### config.mk
export PLATFORM = ihp-sg13g2
export DESIGN_NAME = dmem_arbiter
export DESIGN_NICKNAME = d
export VERILOG_FILES = /design/src/rtl/dmem_arbiter.sv
export SDC_FILE = /design/constraint.sdc
export NUM_CORES = 1
export LEC_CHECK = 0
export ABC_AREA = 1
export BUFFER_PORTS_ARGS = -buffer_cell sg13g2_buf_2
export CAP_MARGIN = 20
export CORE_ASPECT_RATIO = 1.25
export CORE_MARGIN = 20
export CORE_UTILIZATION = 50
export CTS_BUF_LIST = sg13g2_buf_8
export DETAILED_ROUTE_END_ITERATION = 8
export GPL_TIMING_DRIVEN = 0
export HOLD_SLACK_MARGIN = 0.08
export PLACE_DENSITY_LB_ADDON = 0.08
export SETUP_SLACK_MARGIN = 0.05
export SLEW_MARGIN = 15
export SYNTH_ARGS = -nofsm -noshare
export SYNTH_HDL_FRONTEND = slang
export SYNTH_SLANG_ARGS = --single-unit
### constraint.sdc
create_clock -name clk -period 0.9 [get_ports clk]
set_input_delay 0.045 -clock clk [delete_from_list [all_inputs] [get_ports clk]]
set_output_delay 0.045 -clock clk [all_outputs]
set_load 0.02 [all_outputs]
### src/rtl/dmem_arbiter.sv
// Two-port round-robin arbiter/sequencer in front of the 64 x 8 data memory.
// Optional build macro: DMEM_ARB_RANGE_CHECK_EN (reject addresses >= DEPTH with err).
module dmem_arbiter #(
    parameter int DEPTH = 64,
    parameter int AW    = 8,
    parameter int DW    = 8
) (
    input  logic          clk,
    input  logic          reset,
    input  logic          req0,
    input  logic          we0,
    input  logic [AW-1:0] addr0,
    input  logic [DW-1:0] wdata0,
    input  logic          req1,
    input  logic          we1,
    input  logic [AW-1:0] addr1,
    input  logic [DW-1:0] wdata1,
    output logic          gnt0,
    output logic          gnt1,
    output logic          done0,
    output logic          done1,
    output logic [DW-1:0] rdata,
    output logic          err,
    output logic [AW-1:0] mem_addr,
    output logic [DW-1:0] write_data_M,
    output logic          write_en,
    output logic          read_en,
    output logic [2:0]    opcode,
    input  logic [DW-1:0] read_data
);

    typedef enum logic [1:0] {IDLE, ACCESS, RESP} state_t;

    localparam logic [2:0] OP_LOAD  = 3'b000;
    localparam logic [2:0] OP_STORE = 3'b001;

    state_t        state, state_nxt;
    logic          owner, last_served, pick;
    logic          lat_we;
    logic [AW-1:0] lat_addr;
    logic [DW-1:0] lat_wdata;
    logic          range_err;

`ifdef DMEM_ARB_RANGE_CHECK_EN
    assign range_err = ({1'b0, lat_addr} >= (AW+1)'(DEPTH));
`else
    // Bound is masked off so both builds reference DEPTH identically.
    assign range_err = 1'b0 & ({1'b0, lat_addr} >= (AW+1)'(DEPTH));
`endif

    // Round-robin: on contention, serve whoever was not served last.
    always_comb begin
        if (req0 && req1) pick = ~last_served;
        else              pick = req1;
    end

    always_ff @(posedge clk or negedge reset) begin
        if (!reset) state <= IDLE;
        else        state <= state_nxt;
    end

    // NOTE: every signal gets a default before the case so no latch is inferred.
    always_comb begin
        state_nxt    = state;
        mem_addr     = '0;
        write_data_M = '0;
        write_en     = 1'b0;
        read_en      = 1'b0;
        opcode       = OP_LOAD;
        gnt0         = (state != IDLE) && !owner;
        gnt1         = (state != IDLE) &&  owner;
        done0        = 1'b0;
        done1        = 1'b0;
        err          = 1'b0;
        case (state)
            IDLE: begin
                if (req0 || req1) state_nxt = ACCESS;
            end
            ACCESS: begin
                mem_addr     = lat_addr;
                write_data_M = lat_wdata;
                if (!range_err) begin
                    if (lat_we) begin
                        write_en = 1'b1;
                        opcode   = OP_STORE;
                    end else begin
                        read_en  = 1'b1;
                    end
                end
                state_nxt = RESP;
            end
            RESP: begin
                done0     = !owner;
                done1     =  owner;
                err       = range_err;
                state_nxt = IDLE;
            end
            default: state_nxt = IDLE;
        endcase
    end

    // NOTE: sequential state uses non-blocking assignments so every register
    // samples pre-edge values regardless of statement order.
    always_ff @(posedge clk or negedge reset) begin
        if (!reset) begin
            owner       <= 1'b0;
            last_served <= 1'b1;
            lat_we      <= 1'b0;
            lat_addr    <= '0;
            lat_wdata   <= '0;
            rdata       <= '0;
        end else begin
            case (state)
                IDLE: begin
                    if (req0 || req1) begin
                        owner     <= pick;
                        lat_we    <= pick ? we1    : we0;
                        lat_addr  <= pick ? addr1  : addr0;
                        lat_wdata <= pick ? wdata1 : wdata0;
                    end
                end
                ACCESS: begin
                    last_served <= owner;
                    rdata       <= (!lat_we && !range_err) ? read_data : '0;
                end
                default: ;
            endcase
        end
    end

endmodule

# ---- Yosys cells after proc, flatten, opt, wreduce, memory -nomap -nowiden
# Cells that the tools add are included.
dict set report op_classes {
  mux 17
  bitwise 1
  reduce_logical 8
  eq_ne 3
}
# cell n
set ops {}
lappend ops {{8-bit two-way mux} 5}
lappend ops {{1-bit two-way mux} 10}
lappend ops {{2-bit case mux with 2 select lines} 1}
lappend ops {{1-bit logical AND} 3}
lappend ops {{2-bit by 1-bit == test with 1-bit output, second input constant} 1}
lappend ops {{2-bit == test, second input constant} 1}
lappend ops {{2-bit zero test} 1}
lappend ops {{2-bit two-way mux} 1}
lappend ops {{2-bit inequality test, second input constant} 1}
lappend ops {{2-bit AND reduction} 1}
lappend ops {{2-bit nonzero test} 1}
lappend ops {{1-bit zero test} 1}
lappend ops {{1-bit logical OR} 1}
lappend ops {{1-bit inverter} 1}
dict set report totals {
  regBits 29
  out_inout_bits 34
}

# ---- Longest topological paths before layout
# Gate-level depths: netlist of the first run.
dict set report logic_depth {
  word_depth 3
  mapped_depth 7
  mapped_depth_nobuf 6
}

# ---- Least setup slack after synthesis of the first run
# No wires, ideal clock.
dict set report synth_timing {
  path_type {register -> output}
  startpoint {reg state[1]}
  endpoint {out opcode[0]}
  setup_slack_ns 0.087
  path_stages_with_launch 6
  t_arrival_ns 0.768
  path_cell_list {dfrbpq_1 inv_1 nand2_1 buf_2 nor2b_1 buf_1}
}
dict set report synth_between {
  elab_chain_len 2
}
# item line_no
set synth_rtl {}
lappend synth_rtl {{start: declaration} 37} ;# state_t state, state_nxt;
lappend synth_rtl {{start signal: assignment} 59} ;# else state <= state_nxt;
lappend synth_rtl {{2-bit by 1-bit == test with 1-bit output} 75} ;# case (state)
lappend synth_rtl {{1-bit two-way mux} 75}
lappend synth_rtl {{end: declaration} 28} ;# output logic [2:0] opcode,
# No other way between the ends.

# ---- Worst setup path after layout of the first run
dict set report layout_timing {
  startpoint {reg state[1]}
  endpoint {reg lat_wdata[3]}
}
dict set report layout_between {
  elab_chain_len 2
}
# item line_no
set layout_rtl {}
lappend layout_rtl {{2-bit zero test} 113} ;# case (state)
lappend layout_rtl {{2-bit AND reduction (no line)} n/a}
lappend layout_rtl {{end signal: assignment} 119} ;# lat_wdata <= pick ? wdata1 : wdata0;
lappend layout_rtl {{end: declaration} 41} ;# logic [DW-1:0] lat_wdata;
# No other way between the ends.
# A chain may end at the register's enable or synchronous reset.

==> results.json, run 1 <==
{
  "status": "complete, but fails checks",
  "violations": "setup timing",
  "grt_pass1_wl_um": 13400,
  "setup_tns_ns": -2.07,
  "cts_inserted_buffers": 9,
  "synthToLayoutAreaGrowth_pct": 66.0,
  "syn_area_per_cell_um2": 13.5,
  "clock_path_buffers": 2,
  "hold_slack_ns": 0.123,
  "critPathLaunchType": "register",
  "tightest_slew_ns": 0.259,
  "grt_setup_unrepaired": "true",
  "yosysWarnings": 1,
  "worst_ep_required_time_ns": 0.94,
  "core_area_mm2": 0.00575,
  "dpl_cell_area_mm2": 0.00384,
  "drt_wl_total_um": 10400,
  "drv_fanout": 0,
  "finalCritPeriodShare_pct": 114,
  "htreeDepth": 3,
  "dieArea_mm2": 0.0139,
  "antenna_found_initial": 0,
  "ff_latch_area_mm2": 0.00143,
  "drv_cap": 0,
  "finClkSkew_ns": 0.00385,
  "leakage_nw": 108,
  "cts_root_buf": "buf_8",
  "hp-class": "in -> reg",
  "final_common_cell": "buf_2",
  "synthCells": 223,
  "hold_viol": 0,
  "fin_cells": 366,
  "io_buffer_count": 75,
  "p_per_area_mw_per_mm2": 1580,
  "grt-ovfl-total": 0,
  "drt_iter0_drc": 119,
  "final_util_pct": 86.9,
  "num_io_pins": 80,
  "clk_latency_ns": 0.17,
  "wl_per_cell_um": 28.4,
  "slew_headroom_pct": 89.7,
  "setup_viol": 37,
  "syn_area_mm2": 0.00301,
  "r2r_setup_slack_ns": -0.13,
  "first_pass_iters": 4,
  "peakVddDrop_mv": 25.4,
  "fmax_mhz": 972,
  "grt_usage_pct": 9.21,
  "clk_pin_slew_ns": 0.03,
  "cts_tree": "built",
  "nets": 411,
  "nWellTaps": 0,
  "synth_seq_cells": 29,
  "fin_area_mm2": 0.00500,
  "cp_max_fo": 8,
  "n_fill_cell": 182,
  "ys_seq_area_share_pct": 47.2,
  "total_power_mw": 7.88,
  "critical_path_class": "reg -> reg",
  "ant_nets": 0,
  "multi_input_area_mm2": 0.00120,
  "setup_ws_ns": -0.128,
  "globalplace.congestion": 0.516,
  "min_period_ns": 1.03,
  "dp_cells": 318,
  "viasPerCell": 5.60,
  "rows": 22,
  "post-place-ws_ns": -0.430,
  "dieHeight_um": 127,
  "synthDistinctLibCells": 19,
  "place_hpwl_um": 5810,
  "cp.arrival_ns": 1.06,
  "slew_viol_final": 0,
  "n_antenna_cell": 0,
  "grt_pass1_vias": 1853,
  "cts_sinks": 29,
  "initial_core_util_pct": 52.4,
  "layout_common_cells": "buf_2 (75), nand2_1 (50), inv_1 (47)",
  "num_vias": 2049,
  "grt_max_degree": 9,
  "drcViolationCount": 0,
  "drive_gt1_share_pct": 41.3,
  "die-width_um": 109,
  "endpoint_kind": "register"
}
-- cells in the mapped netlist, drive strengths merged --
cell    number  area [µm²]
a21oi        1        9.07
buf         13         187
dfrbpq      29        1420
inv         47         263
nand2       63         497
nand3       34         308
nor2         6        50.8
nor2b       18         167
nor3         2        18.1
o21ai        9        81.6
tielo        1        7.26
-- state kept, by name (all words and copies together) (netlist names) --
register	cells
last_served	1
lat_addr	8
lat_wdata	8
lat_we	1
owner	1
rdata	8
state	2
-- final timing paths --
check / startpoint / to / depth (start not counted)
max in group asynchronous: reset / rdata[0]$_DFFE_PN0P_ / 3
worst max-delay path: state[1]$_DFFE_PN0P_ / lat_wdata[3]$_DFFE_PN0P_ / 7
worst min-delay path: wdata0[6] / lat_wdata[6]$_DFFE_PN0P_ / 5
worst min register to register: lat_addr[0]$_DFFE_PN0P_ / lat_addr[0]$_DFFE_PN0P_ / 2
min in group asynchronous: reset / owner$_DFFE_PN0P_ / 3
worst max register to register: state[1]$_DFFE_PN0P_ / lat_wdata[3]$_DFFE_PN0P_ / 7
-- cell families (layout without fill, tap and decap cells) --
kind of cell | count (synthesis) | in the layout | synth area share [%]
compound gates | 10 | 10 | 3.01
other cells | 1 | 3 | 0.241
flops | 29 | 29 | 47.2
simple gates | 123 | 123 | 34.6
buf+inv | 60 | 201 | 14.9
-- critical path, stage by stage, from the launching register on --
cell	delay (ns)
dfrbpq_2	0.21
nor2_2	0.07
nor2b_2	0.16
buf_2	0.11
buf_8	0.08
buf_16	0.07
nand3_1	0.10
nand2_1	0.10
-- final cells by class --
cell class              instances  area share [%]
multi-input cells             133            24.0
tie cells                       3           0.436
clock inverters                 3           0.327
clock buffers                   9            4.25
plain buffers                  13            5.12
flip-flops and latches         29            28.6
repair buffers                129            31.9
inverters                      47            5.37
-- timing repair --
item,4_1_cts,5_1_grt
gates cloned,0,0
hold buffers,8,0
setup endpoints to repair,34,48
pin swaps,16,4
gates resized for setup,49,31
endpoints found under the hold margin,8,0
setup buffers,25,11
-- routing by layer --
layer / vias up / global-route usage, % / wire length [µm]
Metal4: 0 / 0 / 1060
Metal1: 975 / - / -
Metal5: - / 0 / 0
Metal3: 118 / 12.4 / 3970
Metal2: 956 / 26.6 / 5380
-- where the power goes --
group | internal [mW] | switching, mW
Sequential | 2.61 | 0.270
Combinational | 2.07 | 1.77
Clock | 0.742 | 0.411
Total | 5.43 | 2.45
No activity file was read; power rests on OpenSTA's default activity.
==> run 2, diff against run 1 <==
Settings changed: SKIP_CTS_REPAIR_TIMING set to 1.
==> run 2 against run 1 <==
The run still ends with setup timing unresolved; via count fell by 12%; hold slack better by 0.0048 ns; final cell count shrank 2.5%; maximum frequency grew 5.5%; sequential power fell by 1%; global-route usage shrank 1.8 points; highest routed layer is now Metal5.
==> results.json, run 2 (synthesis gave the netlist of run 1 again) <==
{
  "grt_max_degree": 9,
  "critPathLaunchType": "register",
  "viasPerCell": 5.03,
  "hold_viol": 0,
  "fmax_mhz": 1030,
  "slew_viol_final": 0,
  "clock_path_buffers": 2,
  "io_buffer_count": 75,
  "cp_max_fo": 8,
  "post-place-ws_ns": -0.430,
  "layout_common_cells": "buf_2 (75), nand2_1 (51), inv_1 (47)",
  "fin_area_mm2": 0.00479,
  "n_antenna_cell": 0,
  "critPathLaunch": "state[0]$_DFFE_PN0P_",
  "fin_cells": 357,
  "slowest_delay_ns": 0.20,
  "nets": 402,
  "nWellTaps": 0,
  "total_power_mw": 7.30,
  "place_hpwl_um": 5810,
  "clk_latency_ns": 0.16,
  "ant_nets": 0,
  "cpLargestDelayFamily": "simple AND/OR/NAND/NOR gates",
  "drv_cap": 0,
  "drcViolationCount": 0,
  "num_vias": 1796,
  "final_util_pct": 83.4,
  "worstHoldStart": "wdata0[6]",
  "dieArea_mm2": 0.0139,
  "cts_root_buf": "buf_8",
  "rr_worst_depth": 7,
  "violations": "setup timing",
  "cts_inserted_buffers": 9,
  "globalplace.congestion": 0.516,
  "grt_setup_unrepaired": "true",
  "setup_viol": 31,
  "antenna_found_initial": 0,
  "die-width_um": 109,
  "drv_fanout": 0,
  "peakVddDrop_mv": 22.8,
  "finClkSkew_ns": 0.00303,
  "core_area_mm2": 0.00575,
  "endpoint_kind": "register",
  "slew_headroom_pct": 90.2,
  "first_pass_iters": 4,
  "critical_path_class": "reg -> reg",
  "drive_gt1_share_pct": 38.7,
  "hp-class": "in -> reg",
  "setup_tns_ns": -1.17,
  "status": "complete, but fails checks",
  "p_per_area_mw_per_mm2": 1520,
  "grt_pass1_vias": 1699,
  "num_io_pins": 80,
  "path_cells": "nor2_2 -> nor2b_2 -> buf_2 -> buf_8 -> buf_16 -> nand3_1 -> nand2_1",
  "finalCritPeriodShare_pct": 108,
  "dieHeight_um": 127,
  "rows": 22,
  "initial_core_util_pct": 52.4,
  "htreeDepth": 3,
  "min_period_ns": 0.975,
  "wl_per_cell_um": 23.7,
  "drt_wl_total_um": 8450,
  "cts_tree": "built",
  "worst_ep_required_time_ns": 0.94,
  "leakage_nw": 112,
  "dp_cells": 318,
  "tightest_slew_ns": 0.246,
  "final_common_cell": "buf_2",
  "cts_sinks": 29,
  "cp.arrival_ns": 1.02,
  "crit_buf_inv": 3,
  "dpl_cell_area_mm2": 0.00384,
  "synthToLayoutAreaGrowth_pct": 59.3,
  "grt-ovfl-total": 0,
  "hold_slack_ns": 0.127,
  "grt_usage_pct": 7.45,
  "timing.rr.start": "state[0]$_DFFE_PN0P_",
  "clk_pin_slew_ns": 0.03,
  "crit_cells": 7,
  "setup_ws_ns": -0.0747,
  "whs_path_depth": 5,
  "grt_pass1_wl_um": 11000,
  "largest_registers": "lat_addr (8), lat_wdata (8), rdata (8)",
  "drt_iter0_drc": 101,
  "crit_slowest_cell": "dfrbpq_2"
}
## run 2: changes by cell type in the layout (fill, tap and decap cells not counted), sizes merged
cell / previous run / this run
buf: 143 / 134
## run 2: worst paths after layout
path,endpoint,slack (ns)
max in group asynchronous,lat_addr[5]$_DFFE_PN0P_,0.42
min in group asynchronous,owner$_DFFE_PN0P_,0.40
min reg2reg,lat_addr[0]$_DFFE_PN0P_,0.29
max reg2reg,lat_we$_DFFE_PN0P_,-0.07
min,lat_wdata[6]$_DFFE_PN0P_,0.13
max,lat_we$_DFFE_PN0P_,-0.07
## run 2: area by class of cell
| cell class | instances | area, µm² |
|---|---|---|
| Buffer | 13 | 256 |
| Inverter | 47 | 269 |
| Clock buffer | 9 | 212 |
| Timing Repair Buffer | 120 | 1420 |
| Multi-Input combinational cell | 133 | 1170 |
| Sequential cell | 29 | 1430 |
| Tie cell | 3 | 21.8 |
| Fill cell | 213 | 954 |
| Clock inverter | 3 | 16.3 |
## run 2: tightest hold or removal path, delay by kind of cell
family,cells,cell delay (ns)
AND/OR/NAND/NOR,3,0.13
buffers and inverters,2,0.09
## run 2: report_power, final
group / internal, mW / switching, mW
sequential: 2.61 / 0.228
combinational: 1.82 / 1.53
clock: 0.741 / 0.378
total: 5.17 / 2.13
## run 2: routing by layer
| metal | track usage, % | vias up | wire length [µm] |
|---|---|---|---|
| Metal4 | 0 | 4 | 505 |
| Metal3 | 11.6 | 60 | 3400 |
| Metal1 | - | 955 | - |
| Metal2 | 19.3 | 777 | 4520 |
| Metal5 | 0 | - | 22 |
==> run 3, diff against run 2 <==
--- a/config.mk
+++ b/config.mk
@@ -23,2 +23,3 @@
 export SYNTH_HDL_FRONTEND = slang
 export SYNTH_SLANG_ARGS = --single-unit
+export TNS_END_PERCENT = 1
==> constraint.sdc (replaced) <==
create_clock -name clk -period 0.9 [get_ports clk]
set_input_delay 0.09 -clock clk [delete_from_list [all_inputs] [get_ports clk]]
set_output_delay 0.09 -clock clk [all_outputs]
set_load 0.02 [all_outputs]
==> run 3 against run 2 <==
The run still ends with setup timing unresolved; final cell count shrank 5.3%; global-route usage shrank 0.10 points; setup slack lost 0.073 ns; clock power is essentially flat; sequential share of layout area grew 1.5 points; maximum frequency shrank 6.9%; critical path type is now reg -> out; critical endpoint is now write_data_M[2]; largest cell class unchanged.
==> results.json, run 3 (synthesis gave the netlist of run 1 again) <==
{
  "dpl_cell_area_mm2": 0.00384,
  "cp.arrival_ns": 0.96,
  "htreeDepth": 3,
  "drt_wl_total_um": 7910,
  "core_area_mm2": 0.00575,
  "dieArea_mm2": 0.0139,
  "wl_per_cell_um": 23.4,
  "grt_usage_pct": 7.35,
  "ant_nets": 0,
  "globalplace.congestion": 0.540,
  "drv_cap": 0,
  "grt_setup_unrepaired": "true",
  "timing.rr.start": "state[0]$_DFFE_PN0P_",
  "endpoint_kind": "output port",
  "first_pass_iters": 4,
  "clk_pin_slew_ns": 0.02,
  "wl_metal3_um": 3390,
  "drt_iter0_drc": 84,
  "n_antenna_cell": 0,
  "status": "complete, but fails checks",
  "grt_pass1_vias": 1733,
  "hold_viol": 0,
  "io_buffer_count": 75,
  "setup_ws_ns": -0.147,
  "layout_common_cells": "buf_2 (74), nand2_1 (48), inv_1 (47)",
  "setup_viol": 30,
  "wl_metal2_um": 4360,
  "drv_fanout": 0,
  "peakVddDrop_mv": 18.9,
  "critPathLaunch": "state[1]$_DFFE_PN0P_",
  "nWellTaps": 0,
  "slew_headroom_pct": 90.6,
  "cts_root_buf": "buf_8",
  "hold_slack_ns": 0.0911,
  "grt_pass1_wl_um": 11000,
  "dieHeight_um": 127,
  "clock_path_buffers": 2,
  "leakage_nw": 119,
  "fin_area_mm2": 0.00456,
  "grt-ovfl-total": 0,
  "grt_max_degree": 9,
  "min_period_ns": 1.05,
  "violations": "setup timing",
  "critical_path_class": "reg -> out",
  "viasPerCell": 5.06,
  "largest_registers": "lat_addr (8), lat_wdata (8), rdata (8)",
  "fmax_mhz": 955,
  "cts_inserted_buffers": 9,
  "clk_latency_ns": 0.16,
  "cts_sinks": 29,
  "num_io_pins": 80,
  "synthToLayoutAreaGrowth_pct": 51.5,
  "total_power_mw": 7.19,
  "final_common_cell": "buf_2",
  "tightest_slew_ns": 0.235,
  "worstHoldStart": "read_data[1]",
  "critPathLaunchType": "register",
  "drcViolationCount": 0,
  "cts_tree": "built",
  "initial_core_util_pct": 52.4,
  "nets": 383,
  "antenna_found_initial": 0,
  "hp-class": "in -> reg",
  "worst_ep_required_time_ns": 0.81,
  "rows": 22,
  "drive_gt1_share_pct": 39.6,
  "p_per_area_mw_per_mm2": 1580,
  "wl_metal4_um": 159,
  "slew_viol_final": 0,
  "num_vias": 1710,
  "highest_layer": "Metal4",
  "die-width_um": 109,
  "place_hpwl_um": 5840,
  "post-place-ws_ns": -0.398,
  "finClkSkew_ns": 0.00373,
  "finalCritPeriodShare_pct": 116,
  "cp_max_fo": 8
}
==> run 3: metrics by stage <==
stage / TNS (ns) / std cells / util [%]
CTS: -10.37 / 330 / 70.8
global placement: 0 / 300 / 64.5
detailed placement: -7.82 / 318 / 66.8
floorplan: 0 / 225 / -
finish: -1.71 / 338 / 79.3
global route: -3.37 / 338 / 79.3
==> run 3: worst max-delay path, stage by stage (launching register included) <==
cell      delay, ns
dfrbpq_2       0.19
inv_4          0.03
nand2_2        0.06
buf_8          0.09
buf_16         0.08
buf_16         0.07
buf_16         0.07
nor2b_1        0.07
buf_2          0.12
==> run 3: path summary, 6_finish.rpt <==
check	end	depth (start not counted)	slack, ns
worst max-delay path	write_data_M[2]	8	-0.15
worst min-delay path	rdata[1]$_DFFE_PN0P_	3	0.09
worst max register to register	lat_addr[5]$_DFFE_PN0P_	7	-0.07
min in group asynchronous	rdata[3]$_DFFE_PN0P_	2	0.23
max in group asynchronous	state[0]$_DFFE_PN0P_	4	0.12
worst min register to register	lat_addr[1]$_DFFE_PN0P_	2	0.29
==> run 3: power by group <==
| part | switching [mW] | internal, mW |
|---|---|---|
| clock network | 0.376 | 0.741 |
| logic | 1.49 | 1.74 |
| registers | 0.226 | 2.61 |
==> run 3: routing by layer <==
layer	GRT usage, %	vias up
Metal3	12.2	28
Metal4	0.213	0
Metal2	17.8	763
Metal5	0	-
Metal1	-	919
==> run 3: layout make-up <==
type	instances	area (µm²)
sequential	29	1430
fill	247	1190
timing repair buffer	101	1180
multi-input combinational	133	1180
inverter	47	269
buffer	13	254
clock buffer	9	212
tie	3	21.8
clock inverter	3	16.3
